<file path="src/rtl/hazard_unit.sv">
// hazard_unit: pipeline interlock, branch flush and operand-forward control; HAZARD_FORWARDING_EN enables forwarding.
// Latency: all controls combinational from ID inputs and the EX/MEM/WB records; records advance every cycle.
// Backpressure: stall holds PC and IF/ID and bubbles ID/EX; flush overrides stall.
module hazard_unit #(
    parameter int REG_AW = 5,
    parameter int CNT_W  = 16
) (
    input  logic              clk,
    input  logic              rst_n,
    input  logic              id_valid,
    input  logic [REG_AW-1:0] id_rs1,
    input  logic [REG_AW-1:0] id_rs2,
    input  logic [REG_AW-1:0] id_rd,
    input  logic              id_use_rs1,
    input  logic              id_use_rs2,
    input  logic              id_ruwr,
    input  logic              id_load,
    input  logic              ex_branch_taken,
    input  logic              cnt_clr,
    output logic              stall,
    output logic              flush,
    output logic              ex_bubble,
    output logic [1:0]        fwd_a,
    output logic [1:0]        fwd_b,
    output logic              id_fwd_rs1,
    output logic              id_fwd_rs2,
    output logic [CNT_W-1:0]  stall_cnt
);

    typedef struct packed {
        logic              vld;
        logic [REG_AW-1:0] rd;
        logic              wr;
        logic              ld;
        logic [REG_AW-1:0] rs1;
        logic [REG_AW-1:0] rs2;
        logic              use1;
        logic              use2;
    } ex_rec_t;

    typedef struct packed {
        logic              vld;
        logic [REG_AW-1:0] rd;
        logic              wr;
        logic              ld;
    } stg_rec_t;

    ex_rec_t          ex_q, ex_d;
    stg_rec_t         mem_q, mem_d, wb_q, wb_d;
    logic [CNT_W-1:0] cnt_q, cnt_d;

    logic id_rd1, id_rd2, hazard;
    logic unused_rec;

    // x0 is hard-wired zero, so it never counts as a produced value.
    function automatic logic produces(input logic vld, input logic wr,
                                      input logic [REG_AW-1:0] rd,
                                      input logic [REG_AW-1:0] r);
        return vld & wr & (rd != '0) & (rd == r);
    endfunction

    always_comb begin
        id_rd1     = id_valid & id_use_rs1;
        id_rd2     = id_valid & id_use_rs2;
        flush      = ex_branch_taken & ex_q.vld;
        hazard     = 1'b0;
        fwd_a      = 2'b00;
        fwd_b      = 2'b00;
        id_fwd_rs1 = 1'b0;
        id_fwd_rs2 = 1'b0;
`ifdef HAZARD_FORWARDING_EN
        unused_rec = wb_q.ld;
        hazard = ex_q.ld &
                 ((id_rd1 & produces(ex_q.vld, ex_q.wr, ex_q.rd, id_rs1)) |
                  (id_rd2 & produces(ex_q.vld, ex_q.wr, ex_q.rd, id_rs2)));
        id_fwd_rs1 = id_rd1 & produces(wb_q.vld, wb_q.wr, wb_q.rd, id_rs1);
        id_fwd_rs2 = id_rd2 & produces(wb_q.vld, wb_q.wr, wb_q.rd, id_rs2);
        if (ex_q.vld & ex_q.use1) begin
            if (produces(mem_q.vld, mem_q.wr, mem_q.rd, ex_q.rs1))
                fwd_a = 2'b01;
            else if (produces(wb_q.vld, wb_q.wr, wb_q.rd, ex_q.rs1))
                fwd_a = 2'b10;
        end
        if (ex_q.vld & ex_q.use2) begin
            if (produces(mem_q.vld, mem_q.wr, mem_q.rd, ex_q.rs2))
                fwd_b = 2'b01;
            else if (produces(wb_q.vld, wb_q.wr, wb_q.rd, ex_q.rs2))
                fwd_b = 2'b10;
        end
`else
        unused_rec = ^{wb_q.ld, ex_q.rs1, ex_q.rs2, ex_q.use1, ex_q.use2};
        // Without bypass paths the consumer waits until the producer has retired.
        hazard = (id_rd1 & (produces(ex_q.vld, ex_q.wr, ex_q.rd, id_rs1) |
                            produces(mem_q.vld, mem_q.wr, mem_q.rd, id_rs1) |
                            produces(wb_q.vld, wb_q.wr, wb_q.rd, id_rs1))) |
                 (id_rd2 & (produces(ex_q.vld, ex_q.wr, ex_q.rd, id_rs2) |
                            produces(mem_q.vld, mem_q.wr, mem_q.rd, id_rs2) |
                            produces(wb_q.vld, wb_q.wr, wb_q.rd, id_rs2)));
`endif
        stall     = hazard & ~flush;
        ex_bubble = stall | flush;
    end

    always_comb begin
        ex_d = '0;
        if (id_valid & ~ex_bubble) begin
            ex_d.vld  = 1'b1;
            ex_d.rd   = id_rd;
            ex_d.wr   = id_ruwr;
            ex_d.ld   = id_load;
            ex_d.rs1  = id_rs1;
            ex_d.rs2  = id_rs2;
            ex_d.use1 = id_use_rs1;
            ex_d.use2 = id_use_rs2;
        end
        mem_d.vld = ex_q.vld;
        mem_d.rd  = ex_q.rd;
        mem_d.wr  = ex_q.wr;
        mem_d.ld  = ex_q.ld;
        wb_d      = mem_q;

        cnt_d = cnt_q;
        if (cnt_clr)
            cnt_d = '0;
        else if (stall && (cnt_q != {CNT_W{1'b1}}))
            cnt_d = cnt_q + CNT_W'(1);
    end

    always_ff @(posedge clk or negedge rst_n) begin
        if (!rst_n) begin
            ex_q  <= '0;
            mem_q <= '0;
            wb_q  <= '0;
            cnt_q <= '0;
        end else begin
            ex_q  <= ex_d;
            mem_q <= mem_d;
            wb_q  <= wb_d;
            cnt_q <= cnt_d;
        end
    end

    assign stall_cnt = cnt_q;

endmodule

</file>
<file path="config.mk">
export PLATFORM = ihp-sg13g2
export DESIGN_NAME = hazard_unit
export DESIGN_NICKNAME = d
export VERILOG_FILES = /design/src/rtl/hazard_unit.sv
export SDC_FILE = /design/constraint.sdc
export NUM_CORES = 1
export LEC_CHECK = 0
export ABC_AREA = 1
export BUFFER_PORTS_ARGS = -buffer_cell sg13g2_buf_2
export CORE_ASPECT_RATIO = 1.1
export CORE_MARGIN = 20
export CORE_UTILIZATION = 49
export DETAILED_ROUTE_END_ITERATION = 8
export HOLD_SLACK_MARGIN = 0.06
export PLACE_DENSITY = 0.8
export SYNTH_ARGS = -nofsm -noshare
export SYNTH_HDL_FRONTEND = slang
export SYNTH_SLANG_ARGS = --single-unit
</file>
<file path="constraint.sdc">
create_clock -name clk -period 1.5 [get_ports clk]
set_input_delay 0.15 -clock clk [delete_from_list [all_inputs] [get_ports clk]]
set_output_delay 0.15 -clock clk [all_outputs]
set_load 0.05 [all_outputs]
</file>
-- Word-level counts from Yosys, hierarchy flattened
Index checks and enable logic that the tools add are counted.
- $add $sub $neg: 1
- equal/unequal tests: 7
- multiplexer cells: 3
- bitwise logic cells: 27
- reduce and logical (&&, ||, !) cells: 5
- operators with widths (operator ; count):
    16-bit two-way mux ; 2
    5-bit equality test ; 6
    20-bit two-way mux ; 1
    1-bit bitwise AND ; 19
    16-bit by 1-bit adder with 16-bit output, second input constant ; 1
    16-bit inequality test, second input constant ; 1
    5-bit nonzero test ; 3
    1-bit OR ; 6
    1-bit NOT ; 2
    2-bit nonzero test ; 1
    1-bit logical AND ; 1
- bits in registers: 37
- input port bits: 24
- output and inout port bits: 25
- word-level logic and storage cells: 53

-- Depth between registers and ports, before layout
Gate-level depths: netlist (run 1).
- word-level depth: 12
- gate-level depth with buffers: 13
- depth with buffers taken out: 12

-- Worst setup path before layout (run 1)
OpenSTA, ideal clock, no wires.
- path type: reg2reg
- from: reg cnt_q[0], in the netlist stall_cnt[0]
- to: reg cnt_q[14], in the netlist stall_cnt[14]
- setup time: 0.120 ns
- data arrival time: 1.675 ns
- data required time: 1.380 ns
- path slack: -0.295 ns
- stages on the path, launching flop included: 13
- buffers on the path: 1
- clock period less this slack: 1.795 ns
- cell sequence: dfrbpq_1 -> nand2_2 -> nor3_2 -> nand4_1 -> nor3_2 -> nand4_1 -> nor3_2 -> nand3_1 -> nand2_2 -> nand2_2 -> buf_4 -> nand2_1 -> nand2_1
- longest elaborated chain between the ends: 3
- elaborated cells between the ends (all ways): 6
- those cells by class: add/sub: 1; eq/ne: 1; mux: 2; reduce/logical: 2
- ends and longest elaborated chain (item ; line ; source):
    from (decl) ; 50 ; logic [CNT_W-1:0] cnt_q, cnt_d;
    from (signal assigned) ; 139 ; cnt_q <= cnt_d;
    16-bit by 1-bit adder with 16-bit output / 16-bit inequality test (equally long branches) ; 126, 125 ;
    16-bit two-way mux / 1-bit logical AND (equally long branches) ; 125 ; else if (stall && (cnt_q != {CNT_W{1'b1}}))
    16-bit two-way mux / 2-bit nonzero test (equally long branches) ; -- ;
Several ways; a longest one is shown, not always the timed one. The select of a mux whose other input is x is not followed.
A chain may end at the register's enable or synchronous reset.

-- Worst setup path in the final report (run 1)
- from: reg cnt_q[0], in the netlist stall_cnt[0]
- to: reg cnt_q[10], in the netlist stall_cnt[10]
The elaborated chain is that of the path after synthesis.

==> results by group, run 1 <==
Synthesis
  – Synth Instances: 229
  – Synth area leaders: dfrbpq_1, nand2_1, xor2_1
  – Yosys warns: 1
  – Synthesized cell area: 0.003569 mm2
  – Primary FF master, synth: dfrbpq_1
  – Syn avg cell area: 15.58 um2
  – Commonest cells post-synth: nand2_1, dfrbpq_1, nor3_1
  – Cell taking the most area after synthesis: dfrbpq_1
  – Most frequent cell after synthesis: nand2_1
  – Number of synthesized register bits: 37
  – Register area share after synthesis: 0.5079
  – Top cell type's share of synthesized area: 0.5079
  – Synth cell types: 18

Global routing
  – Global routing's busiest layer: Metal2
  – Initial antenna violation count: 0
  – Total Routing Usage GR: 0.06146
  – Metal2 Usage GRT: 0.1729
  – Global-route wire length before repair: 10330 um
  – Vias in the first global route: 1645
  – Largest net degree at the start of global routing: 9
  – Metal4 GRT Util: 0
  – Metal3 usage: 0.08434
  – GR Overflow Total: 0

Timing
  – Max-fanout violation count: 0
  – Fin crit share: 1.006
  – Setup ws final: -0.009224 ns
  – Worst clock skew: 0.008364 ns
  – Min Tclk post-route: 1.509 ns
  – Final Max Tran Viols: 0
  – Worst slew pin tran: 0.2056 ns
  – Max-slew headroom: 0.9180
  – RSZ-0062 raised after global routing: true
  – Max Clock Freq: 662.6 MHz
  – Final hold viol count: 0
  – Number of setup violations in the final report: 1

Floorplan
  – Die area: 0.01572 mm2
  – Die Y: 129.5 um
  – Initial Util: 0.5290
  – Tapcell Cnt: 0
  – Core ar.: 0.006746 mm2
  – I/O pin total: 49
  – Die extent in x: 121.4 um
  – Site row count: 22

Setup path
  – Startpoint types: register
  – Worst Setup End Kind: register
  – Setup CP Type: register to register
  – CP max FO: 4
  – WP data required: 1.61 ns
  – Worst Path Arrival: 1.62 ns

Place
  – DP Wirelength: 5305 um
  – Port buffer count: 41
  – Worst slack at placement: 0.006823 ns
  – Inst Count DP: 292
  – Routability Congestion: 0.5024

Routing
  – DRT iter0 DRCs: 90
  – Via density: 5.116
  – Post-Route WL: 6772 um
  – DRC errors left: 0
  – Vias post-DR: 1637
  – First-pass DRT Iterations: 4
  – Post-DRT Antenna Nets: 0
  – Drt wl/cell: 21.16 um

Clocking
  – CTS buffer count: 9
  – TritonCTS Sinks: 37
  – Clk pin slew, worst setup/hold paths: 0.04 ns
  – CTS tree: done
  – Clock buffer depth: 2
  – Worst-skew pair later-pin latency: 0.23 ns
  – Root buf cell: buf_4
  – Max H-tree Level: 3

Status
  – Failing checks: negative setup slack
  – Status: complete, but fails checks

Pwr
  – Cell Pwr Density: 445.5 mW/mm2
  – Worst ir drop on vdd: 0.005131 V
  – Leakage: 161.2 nW

Finish
  – Synthesis-to-finish area growth: 28.27%
  – Fillcell total: 334
  – Non-filler cells, final: 320
  – ANT cells: 0
  – Layout cell share with drive strength beyond 1: 0.3063
  – Final core occ: 0.6786
  – Final nets: 339

Job
  – Max-cap violations: 0

Min path
  – Min-delay worst type: primary input to register
-- per-layer routing --
metal,up-vias,wire (um)
Metal2,661,4112
Metal1,945,-
Metal4,0,194
Metal5,-,0
Metal3,31,2465
-- path summary, 6_finish.rpt --
check	from	cells past startpoint	to	slack, ns
worst max-delay path	stall_cnt[0]	13	stall_cnt[10]	-0.009
worst min-delay path	id_rd[2]	2	ex_q[16]	0.09
worst max register to register	stall_cnt[0]	13	stall_cnt[10]	-0.009
worst min register to register	mem_q[1]	0	wb_q[1]	0.21
max in group asynchronous	rst_n	3	mem_q[2]	0.90
min in group asynchronous	rst_n	1	stall_cnt[6]	0.10
-- final cells by class --
type                       count  area [um2]  share of cell area
clock inverter                 3       16.33            0.003567
multi-input combinational    162        1666              0.3639
inverter                      18       101.6             0.02220
tie                            6       43.55            0.009512
timing repair buffer          81       756.6              0.1653
clock buffer                  13       159.7             0.03488
sequential                    37        1834              0.4007
-- cell usage in the layout (no fill, tap or decap) --
cell type	count
nor2_1	21
dfrbpq_2	12
nand4_1	9
nor2b_1	7
nor2_2	1
inv_1	19
buf_2	46
tielo	6
nand2_2	14
a21oi_2	1
dfrbpq_1	25
nand3_1	18
nor4_2	1
a21oi_1	3
nor3_2	9
nor3_1	17
buf_8	2
nand2_1	31
inv_2	2
xor2_1	18
dlygate4sd3_1	5
buf_1	31
xnor2_1	12
buf_4	10
-- sequential cells by signal (all words and copies together), names as in the netlist --
name,flops
wb_q,7
ex_q,7
mem_q,7
stall_cnt,16
-- critical path, stage by stage, from the launching register on --
cell and delay, ns:
dfrbpq_2 0.19, nand2_2 0.06, nor3_2 0.09, nand4_1 0.10, buf_2 0.11, nor3_2 0.09
nand4_1 0.16, nor3_2 0.12, nand3_1 0.13, nand2_2 0.08, nand2_2 0.08, buf_2 0.11
nand2_1 0.04, nand2_1 0.04
-- where the power goes --
part	switching, mW	total [mW]	internal [mW]
Combinational	0.0941	0.168	0.0739
Sequential	0.0170	1.39	1.37
Clock	0.230	0.485	0.255
Total	0.341	2.04	1.70
-- metrics by stage --
step                hold slack [ns]  power [mW]  area (um2)  setup TNS [ns]
floorplan                    0.1931       1.483        3612          -2.496
global placement             0.1941       1.538        4113               0
detailed placement           0.1958       1.542        4113               0
CTS                         0.06048       2.037        4360               0
global route                0.07455       2.120        4578          -1.861
finish                      0.09180       2.039        4578       -0.009224
-- what timing repair did --
action	CTS	global route
gates resized for setup	9	28
endpoints found under the hold margin	1	4
setup buffers	2	5
hold buffers	1	4
endpoints found under the setup margin	4	20
pin swaps	0	9
-- cell families (layout without fill, tap and decap cells) --
| family | count (synthesis) | after routing | synth area share |
|---|---|---|---|
| other cells | 1 | 6 | 0.002034 |
| compound gates | 4 | 4 | 0.01017 |
| xor+xnor | 30 | 30 | 0.1220 |
| buf+inv | 29 | 115 | 0.05236 |
| simple gates | 128 | 128 | 0.3055 |
| flops | 37 | 37 | 0.5079 |
Power figures use the tool's default switching activity.
==> run 2: changes to the inputs <==
- ABC_AREA: 1 -> 0
- CORE_UTILIZATION: 49 -> 50
- PLACE_DENSITY: 0.8 -> 0.81
==> run 2 against run 1 <==
Effect of this change: the flow still finishes with violations (negative setup slack); die area grew 3.9%; non-clock buffer count shrank 4; total power shrank 1.7%; combinational power is essentially flat; clock-buffer cell count shrank 4; synthesized cell count shrank 5.2%; largest cell class is now multi-input combinational cells; largest power group unchanged.
==> results by group, run 2 <==
Finish
  – Most common cell after layout, fill and taps aside: buf_2
  – ANT cells: 0
  – Final nets: 323
  – Synthesis-to-finish area growth: 20.90%
  – Max reg flops: 16
  – Layout cell share with drive strength beyond 1: 0.2900
  – Most frequent cells in the layout: buf_2, dfrbpq_1, buf_1
  – Final core occ: 0.6417
  – Fillcell total: 366

Clocking
  – Clk pin slew, worst setup/hold paths: 0.04 ns
  – CTS tree: done
  – CTS buffer count: 9
  – Root buf cell: buf_4
  – TritonCTS Sinks: 37
  – Worst-skew pair later-pin latency: 0.23 ns
  – Clock buffer depth: 2
  – Max H-tree Level: 3

Timing
  – Setup TNS: -0.3410 ns
  – Worst slew pin tran: 0.2197 ns
  – RSZ-0062 raised after global routing: true
  – Max-fanout violation count: 0
  – Fin crit share: 1.044
  – Max Clock Freq: 638.4 MHz
  – Final hold viol count: 0
  – Worst clock skew: 0.007881 ns
  – Number of setup violations in the final report: 11
  – Setup ws final: -0.06630 ns
  – WHS: 0.07337 ns
  – Max-slew headroom: 0.9124
  – Min Tclk post-route: 1.566 ns
  – Final Max Tran Viols: 0

Routing
  – First-pass DRT Iterations: 4
  – DRT iter0 DRCs: 106
  – Drt wl/cell: 23.60 um
  – Highest metal used: Metal4
  – Post-DRT Antenna Nets: 0
  – Via density: 5.610
  – DR WL Metal3: 2809 um
  – Post-Route WL: 7080 um
  – Vias post-DR: 1683
  – Metal4 routed WL: 175 um
  – DRC errors left: 0
  – WL Metal2: 4094 um

Pwr
  – Power, Total: 2.004 mW
  – Cell Pwr Density: 430.1 mW/mm2
  – Worst ir drop on vdd: 0.004168 V
  – Leakage: 190.5 nW

Synthesis
  – Yosys warns: 1
  – Commonest cells post-synth: dfrbpq_1, xor2_1, nand2_1, nor2_1
  – Cell taking the most area after synthesis: dfrbpq_1
  – Most frequent cell after synthesis: dfrbpq_1
  – Synthesized cell area: 0.003854 mm2
  – Syn avg cell area: 17.76 um2
  – Synth cell types: 30
  – Synth area leaders: dfrbpq_1, xor2_1, mux2_1
  – Register area share after synthesis: 0.4703
  – Number of synthesized register bits: 37
  – Top cell type's share of synthesized area: 0.4703
  – Primary FF master, synth: dfrbpq_1
  – Synth Instances: 217

Setup path
  – Setup CP Type: register to register
  – Family with the most delay on the worst path: compound AO/OA/AOI/OAI gates
  – Slowest CP cell: dfrbpq_2
  – Startpoint types: register
  – Worst Path Arrival: 1.67 ns
  – Biggest cell delay along the critical path: 0.20 ns
  – WP data required: 1.61 ns
  – Crit-path cells: buf_1 -> xor2_1 -> nor4_2 -> a22oi_1 -> buf_1 -> buf_1 -> a21o_2 -> buf_2 -> a21oi_1 -> mux2_1
  – Worst Setup End Kind: register
  – CP max FO: 7
  – CP dominant cell by count: buf_1
  – Crit path buffers/inverters: 4

Floorplan
  – Site row count: 23
  – Die Y: 132.1 um
  – Die extent in x: 123.7 um
  – I/O pin total: 49
  – Die area: 0.01634 mm2
  – Core ar.: 0.007261 mm2
  – Initial Util: 0.5307
  – Tapcell Cnt: 0

Global routing
  – Global-route wire length before repair: 11170 um
  – Vias in the first global route: 1764
  – Initial antenna violation count: 0
  – Total Routing Usage GR: 0.06147
  – GR Overflow Total: 0
  – Largest net degree at the start of global routing: 9

Place
  – DP Wirelength: 5486 um
  – Worst slack at placement: 0.05389 ns
  – Routability Congestion: 0.5088
  – Port buffer count: 41

Job
  – Max-cap violations: 0

Status
  – Failing checks: negative setup slack
  – Status: complete, but fails checks

Min path
  – Min-delay worst type: primary input to register
==> run 2: per-layer routing <==
layer / vias up / GRT usage
Metal4: 0 / 0.002011
Metal5: - / 0
Metal1: 926 / -
Metal2: 721 / 0.1635
Metal3: 36 / 0.09034
==> run 2: cell type report <==
class                      instances  area, um2  area share
clock inverter                     3      16.33    0.003505
tie                                6      43.55    0.009346
inverter                          11      59.88     0.01285
timing repair buffer              77      713.1      0.1530
clock buffer                       9      130.6     0.02804
multi-input combinational        157       1867      0.4007
sequential                        37       1829      0.3925
==> run 2: report_power, final <==
part,total [mW],internal (mW),switching [mW]
clock network,0.442,0.225,0.217
logic,0.171,0.0743,0.0970
registers,1.39,1.37,0.0201
==> run 2: stage by stage <==
step	instances	instance area (um2)
after floorplan	222	3890
after global placement	268	4262
final	300	4659
after CTS	285	4467
after global routing	300	4659
after detailed placement	268	4262
==> run 2: worst reg2reg max path, delay by kind of cell (launching register included) <==
kind            cells  stage delay (ns)
compound gates      3             0.44
mux                 1             0.18
xor+xnor            1             0.11
buf+inv             4             0.38
flops               1             0.20
simple gates        1             0.13
==> run 2: kinds of logic after synthesis <==
group           count (synthesis)  share of synthesized area
buf+inv                        22                    0.05038
mux                            14                    0.06591
compound gates                 29                    0.09320
xor+xnor                       26                    0.09793
flops                          37                     0.4703
other cells                     1                   0.001883
simple gates                   88                     0.2203
==> run 2: worst paths after layout <==
| check | start | endpoint | slack (ns) | cells past startpoint |
|---|---|---|---|---|
| min in group asynchronous | rst_n | stall_cnt[1] | 0.16 | 1 |
| max | mem_q[2] | stall_cnt[9] | -0.07 | 10 |
| min | id_rd[3] | ex_q[17] | 0.07 | 2 |
| min reg2reg | ex_q[13] | mem_q[1] | 0.20 | 0 |
| max reg2reg | mem_q[2] | stall_cnt[9] | -0.07 | 10 |
| max in group asynchronous | rst_n | stall_cnt[14] | 0.92 | 3 |
==> run 2: timing repair <==
item | CTS | global route
pin swaps | 9 | 12
resized for setup | 7 | 9
endpoints found under the hold margin | 0 | 4
setup buffers | 5 | 11
setup endpoints to repair | 2 | 13
hold buffers | 0 | 4
gates cloned | 0 | 0
==> run 3: changes to the inputs <==
- CORE_UTILIZATION: 50 -> 30
- PLACE_DENSITY: 0.81 -> 0.54
- SETUP_SLACK_MARGIN: not set -> 0.3
==> run 3 against run 2 <==
Effect of this change: the flow now finishes without violations; clock power up 11%; fmax up 6.4%; flip-flop and latch count unchanged; setup slack better by 0.095 ns; largest power group unchanged.
==> results by group, run 3 (synthesis results as in run 2) <==
Timing
  – Max Clock Freq: 679.5 MHz
  – Number of setup violations in the final report: 0
  – RSZ-0062 raised after global routing: true
  – Worst clock skew: 0.006207 ns
  – Min Tclk post-route: 1.472 ns
  – Final hold viol count: 0
  – Max-slew headroom: 0.9160
  – Final Max Tran Viols: 0
  – Worst slew pin tran: 0.2105 ns
  – Max-fanout violation count: 0
  – Fin crit share: 0.9811
  – WHS: 0.08697 ns

Setup path
  – Worst Path Arrival: 1.32 ns
  – Setup CP Type: register to output port
  – Startpoint types: register
  – CP max FO: 4
  – WP data required: 1.35 ns
  – Worst Setup End Kind: output port

Finish
  – Fillcell total: 781
  – Final nets: 330
  – Most common cell after layout, fill and taps aside: buf_2
  – Most frequent cells in the layout: buf_2, buf_1, dfrbpq_2
  – Non-filler cells, final: 311
  – Max reg flops: 16
  – Synthesis-to-finish area growth: 25.80%
  – ANT cells: 0
  – Register area: 0.001860 mm2
  – Total area of multi-input combinational cells: 0.001872 mm2
  – Layout cell share with drive strength beyond 1: 0.3569

Pwr
  – Internal power: 1.705 mW
  – Cell Pwr Density: 424.4 mW/mm2
  – Switching power: 351.6 uW
  – Clk pwr share: 0.239
  – Leakage: 480.5 nW
  – Worst ir drop on vdd: 0.002870 V
  – Comb pwr share: 0.085
  – Sw frac: 0.1709
  – Sequential Power Share: 0.676

Global routing
  – Initial antenna violation count: 0
  – Total Routing Usage GR: 0.04492
  – Global-route wire length before repair: 11590 um
  – GR Overflow Total: 0
  – Largest net degree at the start of global routing: 9
  – Vias in the first global route: 1745

Clocking
  – CTS tree: done
  – Max H-tree Level: 3
  – TritonCTS Sinks: 37
  – Clk pin slew, worst setup/hold paths: 0.04 ns
  – Root buf cell: buf_4
  – Clock buffer depth: 2
  – Worst-skew pair later-pin latency: 0.23 ns
  – CTS buffer count: 9

Routing
  – WL Metal2: 4406 um
  – Metal4 routed WL: 81 um
  – Post-DRT Antenna Nets: 0
  – First-pass DRT Iterations: 4
  – Drt wl/cell: 24.60 um
  – Via density: 5.447
  – Vias post-DR: 1694
  – DRT iter0 DRCs: 88
  – DRC errors left: 0
  – Post-Route WL: 7651 um
  – Highest metal used: Metal4
  – DR WL Metal3: 3162 um

Floorplan
  – Site row count: 30
  – Die extent in x: 148.1 um
  – I/O pin total: 49
  – Tapcell Cnt: 0
  – Initial Util: 0.3161
  – Die area: 0.02352 mm2
  – Die Y: 158.9 um
  – Core ar.: 0.01219 mm2

Place
  – Routability Congestion: 0.4966
  – Inst Count DP: 269
  – Port buffer count: 41
  – DP Wirelength: 6002 um

Status
  – Status: finished clean

Job
  – Max-cap violations: 0

Min path
  – Min-delay worst type: primary input to register
## run 3: cell types whose count changed in the layout (fill, tap and decap cells not counted)
cell / delta
a21oi_1: -3
a21oi_2: +3
buf_1: +5
buf_4: +2
buf_8: +3
dfrbpq_1: -17
dfrbpq_2: +17
dlygate4sd3_1: +1
nor4_1: +1
nor4_2: -1
## run 3: stage by stage
stage	worst slack (ns)	cell area (um2)	power, mW	util	TNS [ns]
detailed placement	0.01891	4291	1.561	0.3519	0
finish	0.02828	4848	2.057	0.3976	0
CTS	0.0008328	4708	2.070	0.3862	0
global route	-0.08097	4848	2.134	0.3976	-0.3630
floorplan	0.2195	3928	1.497	-	0
global placement	0.04969	4291	1.557	0.3519	0
## run 3: power groups by stage
| stage | logic [mW] | clock network, mW | registers, mW |
|---|---|---|---|
| 6_report | 0.174 | 0.492 | 1.39 |
| 5_1_grt | 0.189 | 0.553 | 1.39 |
| 4_1_cts | 0.167 | 0.512 | 1.39 |
| 3_5_place_dp | 0.156 | 0 | 1.40 |
| 3_3_place_gp | 0.152 | 0 | 1.40 |
| 2_1_floorplan | 0.0959 | 0 | 1.40 |
## run 3: routing by layer
layer / vias up / global-route usage
Metal3: 11 / 0.06837
Metal1: 944 / -
Metal2: 739 / 0.1166
Metal4: 0 / 0
Metal5: - / 0
## run 3: worst paths after layout
path,startpoint,end,slack [ns],depth (start not counted)
min reg2reg,mem_q[7],wb_q[7],0.21,0
max,mem_q[2],stall,0.03,7
max in group asynchronous,rst_n,wb_q[3],0.94,3
max reg2reg,mem_q[6],stall_cnt[2],0.05,9
min in group asynchronous,rst_n,stall_cnt[11],0.16,1
min,id_rd[0],ex_q[14],0.09,2
## run 3: what timing repair did
item	in CTS	in global routing
setup buffers	11	10
resized for setup	18	3
pin swaps	14	16
endpoints found under the hold margin	2	3
hold buffers	2	3
setup endpoints to repair	25	25
## run 3: worst max-delay path: stages, from the launching register on
cell	delay (ns)
dfrbpq_2	0.21
nor4_2	0.17
a221oi_1	0.14
a22oi_1	0.16
a21oi_2	0.11
o21ai_1	0.15
inv_1	0.06
buf_4	0.11
## run 3: final cells by class
cell class,instances,share of cell area
Tie cell,6,0.008982
Timing Repair Buffer,84,0.1725
Multi-Input combinational cell,157,0.3862
Inverter,11,0.01235
Sequential cell,37,0.3836
Clock buffer,13,0.03293
Clock inverter,3,0.003368
